<file path="src/rtl/uart_tx_arb_pkg.sv">
// Shared types and the rotating-priority search used by the UART transmit arbiter.
// The search is written for up to 8 requesters; callers zero-extend narrower request vectors.
package uart_tx_arb_pkg;

  typedef enum logic {IDLE, BUSY} arb_state_e;

  localparam int TIMEOUT_W = 16;
  localparam int MAX_REQ   = 8;
  localparam int PICK_W    = 3;

  typedef struct packed {
    logic              found;
    logic [PICK_W-1:0] idx;
  } pick_t;

  // First set bit of req at or above ptr, wrapping at n (n <= MAX_REQ, ptr < n).
  function automatic pick_t rr_pick(input logic [MAX_REQ-1:0] req,
                                    input logic [PICK_W-1:0]  ptr,
                                    input logic [PICK_W:0]    n);
    pick_t           r;
    logic [PICK_W:0] pos;
    r = '0;
    for (int k = 0; k < MAX_REQ; k++) begin
      pos = {1'b0, ptr} + (PICK_W+1)'(k);
      if (pos >= n) pos = pos - n;
      if (!r.found && ((PICK_W+1)'(k) < n) && req[pos[PICK_W-1:0]]) begin
        r.found = 1'b1;
        r.idx   = pos[PICK_W-1:0];
      end
    end
    return r;
  endfunction

endpackage

</file>
<file path="src/rtl/uart_tx_arb_rr_pick_comb.sv">
// Purely combinational rotating-priority picker; zero latency, no flow control.
module rr_pick_comb
  import uart_tx_arb_pkg::*;
#(
  parameter int NUM_REQ = 4,
  parameter int IDX_W   = $clog2(NUM_REQ)
) (
  input  logic [NUM_REQ-1:0] req_i,
  input  logic [IDX_W-1:0]   ptr_i,
  output logic               found_o,
  output logic [IDX_W-1:0]   idx_o
);

  pick_t pick;
  logic  unused_idx_hi;

  always_comb begin
    pick = rr_pick(MAX_REQ'(req_i), PICK_W'(ptr_i), (PICK_W+1)'(NUM_REQ));
  end

  assign found_o       = pick.found;
  assign idx_o         = pick.idx[IDX_W-1:0];
  assign unused_idx_hi = ^pick.idx;

endmodule

</file>
<file path="src/rtl/uart_tx_arb.sv">
// Packet-locked round-robin arbiter onto the UART TX FIFO write port; grant 1 cycle after valid, beats pass combinationally.
// tx_full_i stalls the owner in place; UART_TX_ARB_TIMEOUT_EN adds a forced release after TIMEOUT_CYC stalled cycles.
module uart_tx_arb
  import uart_tx_arb_pkg::*;
#(
  parameter int NUM_REQ     = 4,
  parameter int IDX_W       = $clog2(NUM_REQ),
  parameter int TIMEOUT_CYC = 1024
) (
  input  logic                 clk_i,
  input  logic                 rst_i,
  input  logic [NUM_REQ-1:0]   req_valid_i,
  input  logic [NUM_REQ*8-1:0] req_data_i,
  input  logic [NUM_REQ-1:0]   req_last_i,
  output logic [NUM_REQ-1:0]   req_ready_o,
  input  logic                 tx_full_i,
  output logic                 tx_we_o,
  output logic [7:0]           tx_din_o,
  output logic [NUM_REQ-1:0]   grant_o,
  output logic                 busy_o,
  output logic                 timeout_o
);

  arb_state_e         state_q, state_d;
  logic [IDX_W-1:0]   owner_q, owner_d;
  logic [IDX_W-1:0]   rr_ptr_q, rr_ptr_d;
  logic [NUM_REQ-1:0] grant_q, grant_d;
  logic [IDX_W-1:0]   owner_nxt, pick_idx;
  logic               pick_found, busy, beat, timeout;

  rr_pick_comb #(
    .NUM_REQ(NUM_REQ),
    .IDX_W  (IDX_W)
  ) u_pick (
    .req_i  (req_valid_i),
    .ptr_i  (rr_ptr_q),
    .found_o(pick_found),
    .idx_o  (pick_idx)
  );

  assign busy = (state_q == BUSY);

  always_comb begin
    req_ready_o = '0;
    if (busy) req_ready_o[owner_q] = !tx_full_i;
    beat      = busy && req_valid_i[owner_q] && !tx_full_i;
    tx_we_o   = beat;
    tx_din_o  = busy ? req_data_i[{owner_q, 3'b000} +: 8] : 8'h00;
    owner_nxt = (owner_q == IDX_W'(NUM_REQ-1)) ? '0 : owner_q + 1'b1;
  end

`ifdef UART_TX_ARB_TIMEOUT_EN
  logic [TIMEOUT_W-1:0] stall_cnt_q, stall_cnt_d;

  // Counter holds the number of stalled cycles before this one, so the release lands on stall TIMEOUT_CYC.
  always_comb begin
    timeout     = busy && !beat && (stall_cnt_q == TIMEOUT_W'(TIMEOUT_CYC-1));
    stall_cnt_d = (busy && !beat && !timeout) ? stall_cnt_q + 1'b1 : '0;
  end

  always_ff @(posedge clk_i) begin
    if (rst_i) stall_cnt_q <= '0;
    else       stall_cnt_q <= stall_cnt_d;
  end
`else
  logic [TIMEOUT_W-1:0] unused_timeout_cyc;
  assign timeout            = 1'b0;
  assign unused_timeout_cyc = TIMEOUT_W'(TIMEOUT_CYC);
`endif

  always_comb begin
    state_d  = state_q;
    owner_d  = owner_q;
    rr_ptr_d = rr_ptr_q;
    grant_d  = grant_q;
    case (state_q)
      IDLE: begin
        if (pick_found) begin
          state_d = BUSY;
          owner_d = pick_idx;
          grant_d = NUM_REQ'(1) << pick_idx;
        end
      end
      BUSY: begin
        // Pointer moves past the finished owner so it has lowest priority next round.
        if ((beat && req_last_i[owner_q]) || timeout) begin
          state_d  = IDLE;
          rr_ptr_d = owner_nxt;
          grant_d  = '0;
        end
      end
      default: state_d = IDLE;
    endcase
  end

  always_ff @(posedge clk_i) begin
    if (rst_i) begin
      state_q  <= IDLE;
      owner_q  <= '0;
      rr_ptr_q <= '0;
      grant_q  <= '0;
    end else begin
      state_q  <= state_d;
      owner_q  <= owner_d;
      rr_ptr_q <= rr_ptr_d;
      grant_q  <= grant_d;
    end
  end

  assign grant_o   = grant_q;
  assign busy_o    = busy;
  assign timeout_o = timeout;

endmodule

</file>
<file path="config.mk">
export PLATFORM = asap7
export DESIGN_NAME = uart_tx_arb
export DESIGN_NICKNAME = d
export VERILOG_FILES = /design/src/rtl/uart_tx_arb_pkg.sv /design/src/rtl/uart_tx_arb_rr_pick_comb.sv /design/src/rtl/uart_tx_arb.sv
export SDC_FILE = /design/constraint.sdc
export NUM_CORES = 1
export LEC_CHECK = 0
export ABC_AREA = 0
export BUFFER_PORTS_ARGS = -buffer_cell BUFx2_ASAP7_75t_R
export CAP_MARGIN = 20
export CORE_UTILIZATION = 47
export CORNER = WC
export DETAILED_ROUTE_END_ITERATION = 12
export GPL_ROUTABILITY_DRIVEN = 0
export GPL_TIMING_DRIVEN = 0
export PLACE_DENSITY = 0.81
export REMOVE_ABC_BUFFERS = 1
export SLEW_MARGIN = 20
export SYNTH_ARGS = -nofsm -noshare
export SYNTH_HDL_FRONTEND = slang
export SYNTH_HIERARCHICAL = 1
export SYNTH_MINIMUM_KEEP_SIZE = 0
export SYNTH_SLANG_ARGS = --single-unit
</file>
<file path="constraint.sdc">
# times in ps, capacitances in fF
create_clock -name clk_i -period 446 [get_ports clk_i]
set_input_delay 44.6 -clock clk_i [delete_from_list [all_inputs] [get_ports clk_i]]
set_output_delay 44.6 -clock clk_i [all_outputs]
set_load 2 [all_outputs]
</file>
# Yosys cells after proc, flatten, opt, wreduce, memory -nomap -nowiden
# Index checks and enable logic that the tools add are counted.
[totals]
out_inout_bits = 19
word_cells = 74
in_bits = 43
reg_bits = 9
[op_classes]
bitwise_logic = 2
reduce_logical = 14
n_mux = 31
n_lt_le_gt_ge = 10
eq_ne = 3
add_sub_neg = 8
n_shift = 2
[ops]
columns = ["op", "n"]
rows = [
  ["$shiftx 32x6->8", 1],
  ["$mux 4", 7],
  ["$lt 3x4->1 const B", 4],
  ["$bmux 1 s3", 4],
  ["$ge 4x3->1 const B", 3],
  ["$mux 3", 4],
  ["$mux 1", 9],
  ["$sub 3x3->3 const B", 3],
  ["$mux 8", 1],
  ["$pmux 4 s2", 1],
  ["$logic_and 1x1->1", 7],
  ["$add 2x2->3 const B", 2],
  ["$reduce_and 2->1", 3],
  ["$and 4x4->4", 1],
  ["$bmux 1 s2", 2],
  ["$logic_not 1->1", 4],
  ["$ne 2x1->1 const B", 2],
  ["$shl 1x2->4 const A", 1],
  ["$add 2x1->3 const B", 1],
  ["$ge 2x3->1 const B", 1],
  ["$lt 2x3->1 const B", 1],
  ["$sub 2x3->3 const B", 1],
  ["$add 2x1->2 const B", 1],
  ["$demux 1 s2", 1],
  ["5 further kinds", 5],
]

# Depth between registers and ports, before layout
# Gate-level depths: netlist of the first run.
[depth]
ltp_word = 17
mapped_depth = 8
mapped_depth_nobuf = 7

# Modules after synthesis
# Netlist of the first run, hierarchy kept.
[by_module_without_submodules]
columns = ["mod", "seq_area_each_um2", "cells_each", "area_each_um2", "n_inst"]
rows = [
  ["uart_tx_arb", 2.624, 141, 14.274, 1],
  ["rr_pick_comb", 0.000, 13, 1.196, 1],
]

# Worst setup path before layout of the first run
# No wires, ideal clock.
[synth_timing]
path_type = "register to output"
from = "reg owner_q[1]"
to = "out tx_din_o[0]"
slack_ps = 40.4
required_time_ps = 401.4
t_arrival_ps = 361.0
path_buffers = 3
stages_incl_launch_ff = 7
path_cell_list = "DFFHQNx1 -> BUFx2 -> BUFx2 -> AND2x2 -> AO21x1 -> OA211x2 -> BUFx2"
[synth_via]
elab_chain_cells = 2
[synth_lines]
columns = ["item", "line", "rtl"]
rows = [
  ["start, declared", "uart_tx_arb.sv:25", "logic [IDX_W-1:0] owner_q, owner_d;"],
  ["start signal, assigned", "uart_tx_arb.sv:104", "owner_q <= owner_d;"],
  ["$shiftx 32x6->8", "uart_tx_arb.sv:48", "tx_din_o = busy ? req_data_i[{owner_q, 3'b000} +: 8] : 8'h00;"],
  ["$mux 8", "uart_tx_arb.sv:48", ""],
  ["end, declared", "uart_tx_arb.sv:18", "output logic [7:0] tx_din_o,"],
]
# No other way between the ends.

# Worst setup path after layout of the first run
# Same ends and word-level chain as after synthesis.

==> metrics.cfg, run 1 <==
[placement]
placed_area_um2=19.4
numPortBuffers=60
dp.cells=233
dp_hpwl_um=296

[clock_network]
clkTransAtPathRegs_ps=26
cts.sinks=9
cts_tree=built
root_buffer=BUFx2
cts_hold_buf=0
clockBufferDepth=2
worstSkewPairLatency_ps=57
cts_buffers=3
h-tree-depth=1

[yosys]
seq_area_frac_synth=0.170
netlist.area_leader.share=0.170
synth_area_leaders=DFFHQNx1, AO21x1, OA211x2
syn_avg_cell_area_um2=0.100
yosysTopAreaCell=DFFHQNx1
ys_types=24
ys_warn_count=33
synthCells=154
synthesis.area_um2=15.5
yosys_register_bits=9

[layout]
diodes=0
area_delta_synth_final_pct=35.7
fin_area_um2=21.0
instances_no_fill=245
drive_above_1_share=0.620
nets=249

[timing]
final.setup_skew_ps=3.97
maxSlewHeadroom=0.640
period_minus_slack_ps=444
hold_viol=0
grt_setup_unrepaired=yes
slew_viol_final=0
tightest_slew_ps=115
min_period_over_period=0.995
max_freq_ghz=2.25
setup-violations-final=0

[grt]
grt-ovfl-total=0
grt_max_degree=22
grt_pass1_vias=1553
grt_pass1_wl_um=609
grt_util_all_layers=0.0777

[drt]
vias=1462
vias_per_cell=5.97
route.detailed.drc=0
dr.pass1.iters=2
wl_per_cell_um=1.49
dr_wl_m4_um=63
ant_nets=0
wl_m2_um=112
drtIter0Drc=35
wirelength_um=365
wl_m3_um=169

[setup_path]
critPathKind=reg -> out
required_ps=401
crit_path_end_kind=output pin
cp.arrival_ps=399
cp_max_fo=7
crit_path_start_kind=register

[power_and_ir_drop]
peakVddDrop_mv=2.14
p_leak_uw=0.279
power_density_nw_per_um2=3740

[floorplanning]
die_h_um=7.74
ioPinCount=62
row_count=20
die_area_um2=59.9
die_w_um=7.74
start_util=0.505
core-area_um2=30.6

[outcome]
status=finished clean

[job]
cap_violations=0

[hold_path]
hold_class=in -> reg

-- registers in the layout (all words and copies together), names as in the netlist --
name / flops
rr_ptr_q: 2
busy_o: 1
owner_q: 2
grant_o: 4
-- report_power, final --
part	internal (µW)	switching, µW
sequential	20.7	1.33
combinational	24.4	18.3
clock	7.04	6.42
-- placed cells by master, fill, tap and decap left out --
cell type	count
AOI21x1	3
OAI21x1	3
OA22x2	1
NOR2x1	8
AND2x2	19
OR3x1	2
INVx3	2
INVx1	17
AO21x1	24
DFFHQNx1	8
TIELOx1	1
AND4x1	3
BUFx12f	1
BUFx6f	8
OR4x2	1
XOR2x2	1
NAND2x1	4
AOI22x1	2
OR4x1	1
INVx2	1
OR2x2	9
DFFHQNx2	1
AO221x1	2
OA211x2	18
BUFx4f	1
BUFx2	64
-- timing repair --
item                                   in CTS  in global routing
setup endpoints to repair                  10                  9
pin swaps                                   0                  3
setup buffers                               4                  3
endpoints found under the hold margin       0                  0
cloned                                      0                  1
resized for setup                           3                 15
-- worst max-delay path, cell delays in order (launching register included) --
cell      delay (ps)
DFFHQNx1          92
BUFx6f            41
BUFx12f           27
AND2x2            30
AO21x1            32
OR2x2             34
OA211x2           57
BUFx6f            29
-- synth_stat cells --
cell type	instances
INVx2	2
AOI22x1	2
AND2x2	19
OAI21x1	3
AND4x1	3
BUFx3	4
INVx1	17
OR3x1	2
BUFx6f	2
OR4x2	1
OA211x2	18
NAND2x1	4
AOI21x1	3
INVx3	1
BUFx2	17
XOR2x2	1
NOR2x1	8
DFFHQNx1	9
AO221x1	2
OR2x2	9
AO21x1	24
OA22x2	1
TIELOx1	1
OR4x1	1
-- metal layers --
metal,global-route usage,share of wire,vias up
M7,0,0,-
M6,0,0,0
M5,0.0308,0.052,0
M4,0.0673,0.17,24
M3,0.156,0.46,99
M2,0.129,0.31,731
M1,-,-,608
-- cell families after synthesis --
kind of cell,Yosys count,share of synthesized area
DFF,9,0.170
buffers and inverters,43,0.182
and+or+nand+nor,47,0.271
other,1,0.00283
AOI/OAI and AO/OA,53,0.364
xor gates and xnor gates,1,0.0104
-- per-stage QoR --
step	worst slack (ps)	util	TNS (ps)	total power, µW	hold slack, ps
detailed placement	0.165	0.634	0	60.5	125
global placement	-80.0	0.625	-1138	58.9	125
global route	-5.75	0.686	-31.7	81.4	67.2
CTS	-2.42	0.658	-10.1	75.1	63.0
floorplan	-25.6	-	-219	48.1	83.9
finish	2.15	0.686	0	78.4	64.6
-- worst paths after layout --
kind                       startpoint                        to  slack [ps]  depth (start not counted)
min reg2reg  rr_ptr_q[0]$_SDFFE_PP0P_  rr_ptr_q[0]$_SDFFE_PP0P_         124                          2
min                             rst_i   grant_o[0]$_SDFFE_PP0P_          65                          4
max           owner_q[1]$_SDFFE_PP0P_               tx_din_o[0]           2                          7
max reg2reg   owner_q[1]$_SDFFE_PP0P_   grant_o[0]$_SDFFE_PP0P_          47                          8
-- final cells by class --
| type | count | area, µm² |
|---|---|---|
| well taps | 40 | 1.17 |
| repair buffers | 70 | 5.92 |
| inverters | 20 | 0.948 |
| tie cells | 1 | 0.0437 |
| clock buffers | 4 | 0.292 |
| flip-flops and latches | 9 | 2.64 |
| multi-input cells | 101 | 9.99 |
| fillers | 163 | 9.62 |
No activity file was read; power rests on OpenSTA's default activity.
==> inputs of run 2 (changes only) <==
Settings changed: CORE_MARGIN set to 1, CORE_UTILIZATION 47 to 40, PLACE_DENSITY 0.81 to 0.71.
==> metrics.cfg, run 2 (synthesis results as in run 1) <==
[outcome]
status=finished clean

[timing]
slew_viol_final=0  ; unchanged
grt_setup_unrepaired=no
maxSlewHeadroom=0.628  ; -0.0117
max_freq_ghz=2.30  ; +1.9%
final.setup_skew_ps=3.32  ; -0.653 ps
hold_viol=0  ; unchanged
tightest_slew_ps=119  ; +3.76 ps
min_period_over_period=0.977  ; -0.0187
setup-violations-final=0  ; unchanged
period_minus_slack_ps=436  ; -8.32 ps

[floorplanning]
ioPinCount=62  ; unchanged
row_count=22  ; +10%
die_h_um=8.22  ; +6.2%
core-area_um2=36.6  ; +19%
die_w_um=8.22  ; +6.2%
start_util=0.423  ; -0.0822
die_area_um2=67.5  ; +13%

[clock_network]
clockBufferDepth=2  ; unchanged
cts_hold_buf=0  ; unchanged
worstSkewPairLatency_ps=57  ; about the same
root_buffer=BUFx2
cts_tree=built
h-tree-depth=1  ; unchanged
clkTransAtPathRegs_ps=28  ; +2 ps
cts_buffers=3  ; unchanged
cts.sinks=9  ; unchanged

[setup_path]
cp.buffers_inverters=2  ; -1
worstReg2RegStart=owner_q[1]$_SDFFE_PP0P_
cp.arrival_ps=391  ; -8 ps
crit_path_start_kind=register
path_delay_family=flip-flops
cp_max_fo=7  ; unchanged
critPathKind=reg -> out
cpPeakStageDelay_ps=102  ; +10 ps
crit_path_end_kind=output pin
slowest_stage=DFFHQNx2
rrSetupSlack_ps=30  ; -17 ps
r2r_cells=8  ; unchanged
crit_chain=BUFx4f > AND2x2 > AO21x1 > OR2x2 > OA211x2 > BUFx2
required_ps=401  ; about the same
timing.rr.end=busy_o$_SDFF_PP0_

[placement]
dp_hpwl_um=288  ; -2.8%
numPortBuffers=60  ; unchanged
placed_area_um2=19.5  ; +0.45%

[power_and_ir_drop]
power_density_nw_per_um2=3710  ; -0.69%
combPwrFrac=0.533  ; -0.014
switching_share=0.334  ; +0.00181
p_switching_uw=25.5  ; -2.2%
peakVddDrop_mv=1.28  ; -40%
power_frac_clock=0.178  ; +0.006
power_uw=76.3  ; -2.8%
power.internal_uw=50.5  ; -3.0%
p_leak_uw=0.266  ; -4.5%
p_seq_frac=0.290  ; +0.009

[layout]
n_fill_cell=199  ; +22%
largest_register_ffs=4  ; unchanged
final_common_cell=BUFx2
diodes=0  ; unchanged
drive_above_1_share=0.617  ; -0.00260
fin_area_um2=20.6  ; -2.1%
mostFrequentLayoutCells=BUFx2, AO21x1, AND2x2
area_delta_synth_final_pct=32.9
nets=245  ; -1.6%

[drt]
route.detailed.drc=0  ; unchanged
wirelength_um=354  ; -3.0%
vias=1420  ; -2.9%
ant_nets=0  ; unchanged
dr.pass1.iters=2  ; unchanged
drtIter0Drc=12  ; -66%
vias_per_cell=5.80  ; -2.9%
wl_per_cell_um=1.44  ; -3.0%

[grt]
grt_max_degree=22  ; unchanged
grt-ovfl-total=0  ; unchanged
grt_util_all_layers=0.0678  ; -0.00990
grt_pass1_wl_um=607  ; -0.33%
grt_pass1_vias=1455  ; -6.3%

[hold_path]
holdPathEnd=grant_o[0]$_SDFFE_PP0P_
whs_path_depth=4  ; unchanged
holdCritStartpoint=rst_i
hold_class=in -> reg

[job]
cap_violations=0  ; unchanged

run 2: cell count changes in the layout (fill, tap and decap cells not counted), sizes merged:
cell and change:
BUF -4
run 2: per-layer routing:
metal	routed length [µm]	part of all wire	GRT usage	vias to the layer above
M3	158	0.45	0.136	101
M6	0	0	0	0
M4	50	0.14	0.0528	23
M1	-	-	-	600
M5	19	0.054	0.0200	0
M2	124	0.35	0.124	696
M7	0	0	0	-
run 2: worst min-delay path, delay by kind of cell:
kind / cells / cell delay, ps
and+or+nand+nor: 1 / 29
buffers and inverters: 2 / 40
AOI/OAI and AO/OA: 1 / 28
run 2: cell type report:
class / count / area (µm²) / area share
multi-input cells: 101 / 9.99 / 0.486
repair buffers: 66 / 5.34 / 0.260
flip-flops and latches: 9 / 2.65 / 0.129
well taps: 44 / 1.28 / 0.0624
inverters: 20 / 0.962 / 0.0468
clock buffers: 4 / 0.292 / 0.0142
tie cells: 1 / 0.0437 / 0.00213
run 2: power by group through the flow:
stage	Sequential [µW]	Combinational (µW)	Clock (µW)
floorplan	23.9	24.2	0
global placement	24.3	34.7	0
detailed placement	23.5	36.8	0
CTS	22.1	40.8	13.6
global route	22.2	42.7	14.4
finish	22.1	40.6	13.5
run 2: worst max path at each step:
stage                       startpoint           endpoint  slack [ps]  cells after the start
2_1_floorplan  owner_q[1]$_SDFFE_PP0P_  busy_o$_SDFF_PP0_         -26                      5
3_3_place_gp   owner_q[1]$_SDFFE_PP0P_        tx_din_o[5]         -84                      5
3_5_place_dp   owner_q[0]$_SDFFE_PP0P_  busy_o$_SDFF_PP0_        -0.1                      5
4_1_cts        owner_q[1]$_SDFFE_PP0P_        tx_din_o[4]        0.03                      7
5_1_grt        owner_q[1]$_SDFFE_PP0P_        tx_din_o[3]         0.6                      6
6_report       owner_q[1]$_SDFFE_PP0P_        tx_din_o[3]          10                      6
run 2: stage by stage:
step	hold slack (ps)	worst slack, ps	instances	utilization	setup TNS [ps]
after floorplan	83.9	-25.6	131	-	-219
after global placement	125	-84.3	235	0.526	-1202
after detailed placement	126	-0.112	237	0.533	-0.112
after CTS	63.2	0.0258	246	0.563	0
after global routing	63.6	0.609	245	0.562	0
final	63.7	10.5	245	0.562	0
run 2: repair_timing:
action / CTS / global route
setup buffers: 5 / 0
pin swaps: 1 / 1
setup endpoints to repair: 10 / 8
gates resized for setup: 14 / 5
==> inputs of run 3 (changes only) <==
Settings changed: CORE_UTILIZATION 40 to 38, PLACE_DENSITY 0.71 to 0.73.
==> metrics.cfg, run 3 (synthesis results as in run 1) <==
[outcome]
status=finished clean

[grt]
grt-ovfl-total=0  ; unchanged
grt_util_all_layers=0.0656  ; -0.00217
grtUsagem4=0.0672  ; +0.0144
gr-max-usage-layer=M3
use_m2=0.112  ; -0.0125
m3_usage=0.127  ; -0.00910
grt_max_degree=22  ; unchanged
grt_pass1_vias=1410  ; -3.1%
grt_pass1_wl_um=591  ; -2.6%

[setup_path]
cp_max_fo=9  ; +2
startpoint=owner_q[1]$_SDFFE_PP0P_
crit_chain=BUFx6f > AND2x2 > AO21x1 > OR2x2 > OA211x2 > BUFx2
r2r_cells=7  ; -1
crit_path_start_kind=register
required_ps=401  ; about the same
cp.buffers_inverters=2  ; unchanged
cp.arrival_ps=397  ; +6 ps
path_delay_family=flip-flops
timing.rr.end=busy_o$_SDFF_PP0_
rrSetupSlack_ps=32  ; +2 ps
slowest_stage=DFFHQNx2
worstReg2RegStart=owner_q[1]$_SDFFE_PP0P_
crit_path_end_kind=output pin
critPathKind=reg -> out
cpPeakStageDelay_ps=108  ; +6 ps

[timing]
setup_ws_ps=4.49  ; -5.98 ps
maxSlewHeadroom=0.650  ; +0.0218
period_minus_slack_ps=442  ; +5.98 ps
slew_viol_final=0  ; unchanged
final.setup_skew_ps=2.85  ; -0.474 ps
timing.setup.tns_ps=0  ; unchanged
setup-violations-final=0  ; unchanged
tightest_slew_ps=112  ; -6.97 ps
max_freq_ghz=2.26  ; -1.4%
hold_viol=0  ; unchanged
grt_setup_unrepaired=yes
min_period_over_period=0.990  ; +0.0134

[power_and_ir_drop]
combPwrFrac=0.531  ; -0.002
switching_share=0.333  ; -0.000983
power_density_nw_per_um2=3680  ; -0.74%
power.internal_uw=50.3  ; -0.52%
p_leak_uw=0.263  ; -1.3%
p_switching_uw=25.2  ; -0.96%
power_frac_clock=0.175  ; -0.003
p_seq_frac=0.294  ; +0.004
peakVddDrop_mv=1.20  ; -6.4%

[drt]
wirelength_um=357  ; +0.85%
ant_nets=0  ; unchanged
vias_per_cell=5.75  ; -0.81%
wl_per_cell_um=1.45  ; about the same
vias=1420  ; unchanged
drtIter0Drc=35  ; +23
dr.pass1.iters=2  ; unchanged
route.detailed.drc=0  ; unchanged

[clock_network]
clkTransAtPathRegs_ps=27  ; about the same
h-tree-depth=1  ; unchanged
worstSkewPairLatency_ps=56  ; about the same
cts_tree=built
cts.sinks=9  ; unchanged
clockBufferDepth=2  ; unchanged
cts_buffers=3  ; unchanged
root_buffer=BUFx2

[layout]
multiInputGateArea_um2=9.99  ; unchanged
fin_area_um2=20.6  ; about the same
diodes=0  ; unchanged
instances_no_fill=247  ; +0.82%
n_fill_cell=224  ; +13%
final_common_cell=BUFx2
nets=245  ; unchanged
seq_area_um2=2.65  ; unchanged
drive_above_1_share=0.617  ; unchanged
mostFrequentLayoutCells=BUFx2, AO21x1, AND2x2
area_delta_synth_final_pct=33.0  ; about the same
largest_register_ffs=4  ; unchanged

[hold_path]
whs_path_depth=4  ; unchanged
holdCritStartpoint=rst_i
hold_class=in -> reg
holdPathEnd=grant_o[0]$_SDFFE_PP0P_

[floorplanning]
row_count=23  ; +4.5%
ioPinCount=62  ; unchanged
die_w_um=8.38  ; +2.0%
start_util=0.394  ; -0.0288
die_h_um=8.38  ; +2.0%
core-area_um2=39.2  ; +7.3%
die_area_um2=70.2  ; +4.0%

[placement]
placed_area_um2=19.3  ; -0.97%
numPortBuffers=60  ; unchanged
preCtsSetupSlack_ps=-29.8  ; -29.7 ps
dp_hpwl_um=272  ; -5.4%
dp.cells=237  ; unchanged

[job]
cap_violations=0  ; unchanged

## run 3: cell types whose count changed in the layout (fill, tap and decap cells not counted)
cell	previous run	this run
BUFx2	60	64
BUFx4f	1	0
BUFx12f	0	1
BUFx6f	6	4
INVx3	1	2
BUFx3	3	1
INVx4	1	0
## run 3: metal layers
layer / share of wire / wire, µm
M7: 0 / 0
M3: 0.42 / 150
M2: 0.34 / 121
M6: 0 / 0
M5: 0.042 / 15
M4: 0.20 / 70
## run 3: timing repair
action	4_1_cts	5_1_grt
gates resized for setup	2	7
setup buffers	6	0
endpoints found under the setup margin	18	8
hold buffers	0	0
## run 3: power groups by stage
stage	Clock [µW]	Sequential [µW]	Combinational (µW)
after floorplan	0	23.9	24.2
after global placement	0	24.4	35.0
after detailed placement	0	24.5	34.9
after CTS	13.3	22.3	38.7
after global routing	14.1	22.4	42.1
final	13.3	22.3	40.2
## run 3: worst register-to-register path, stage by stage (launching register included)
cell and delay [ps]:
DFFHQNx2 108, BUFx6f 44, BUFx12f 33, AND2x2 34, AOI21x1 17, AO21x1 68
OR2x2 55, OA211x2 39
## run 3: through the flow
stage | power (µW) | hold slack, ps | util
after detailed placement | 59.4 | 126 | 0.492
after global placement | 59.4 | 125 | 0.492
after CTS | 74.3 | 63.5 | 0.516
after global routing | 78.6 | 64.6 | 0.524
after floorplan | 48.1 | 83.9 | -
final | 75.8 | 64.5 | 0.524
## run 3: layout make-up
type                    instances  share of cell area
clock buffers                   4              0.0142
inverters                      20              0.0461
multi-input cells             101               0.485
flip-flops and latches          9               0.129
well taps                      46              0.0652
tie cells                       1             0.00213
repair buffers                 66               0.258
## run 3: worst max-delay path by stage
stage	end	slack, ps	cells past startpoint
global placement	tx_din_o[0]	-99	5
global route	tx_din_o[4]	-8	6
finish	tx_din_o[4]	4	6
detailed placement	busy_o$_SDFF_PP0_	-30	5
floorplan	busy_o$_SDFF_PP0_	-26	5
CTS	tx_din_o[0]	4	6
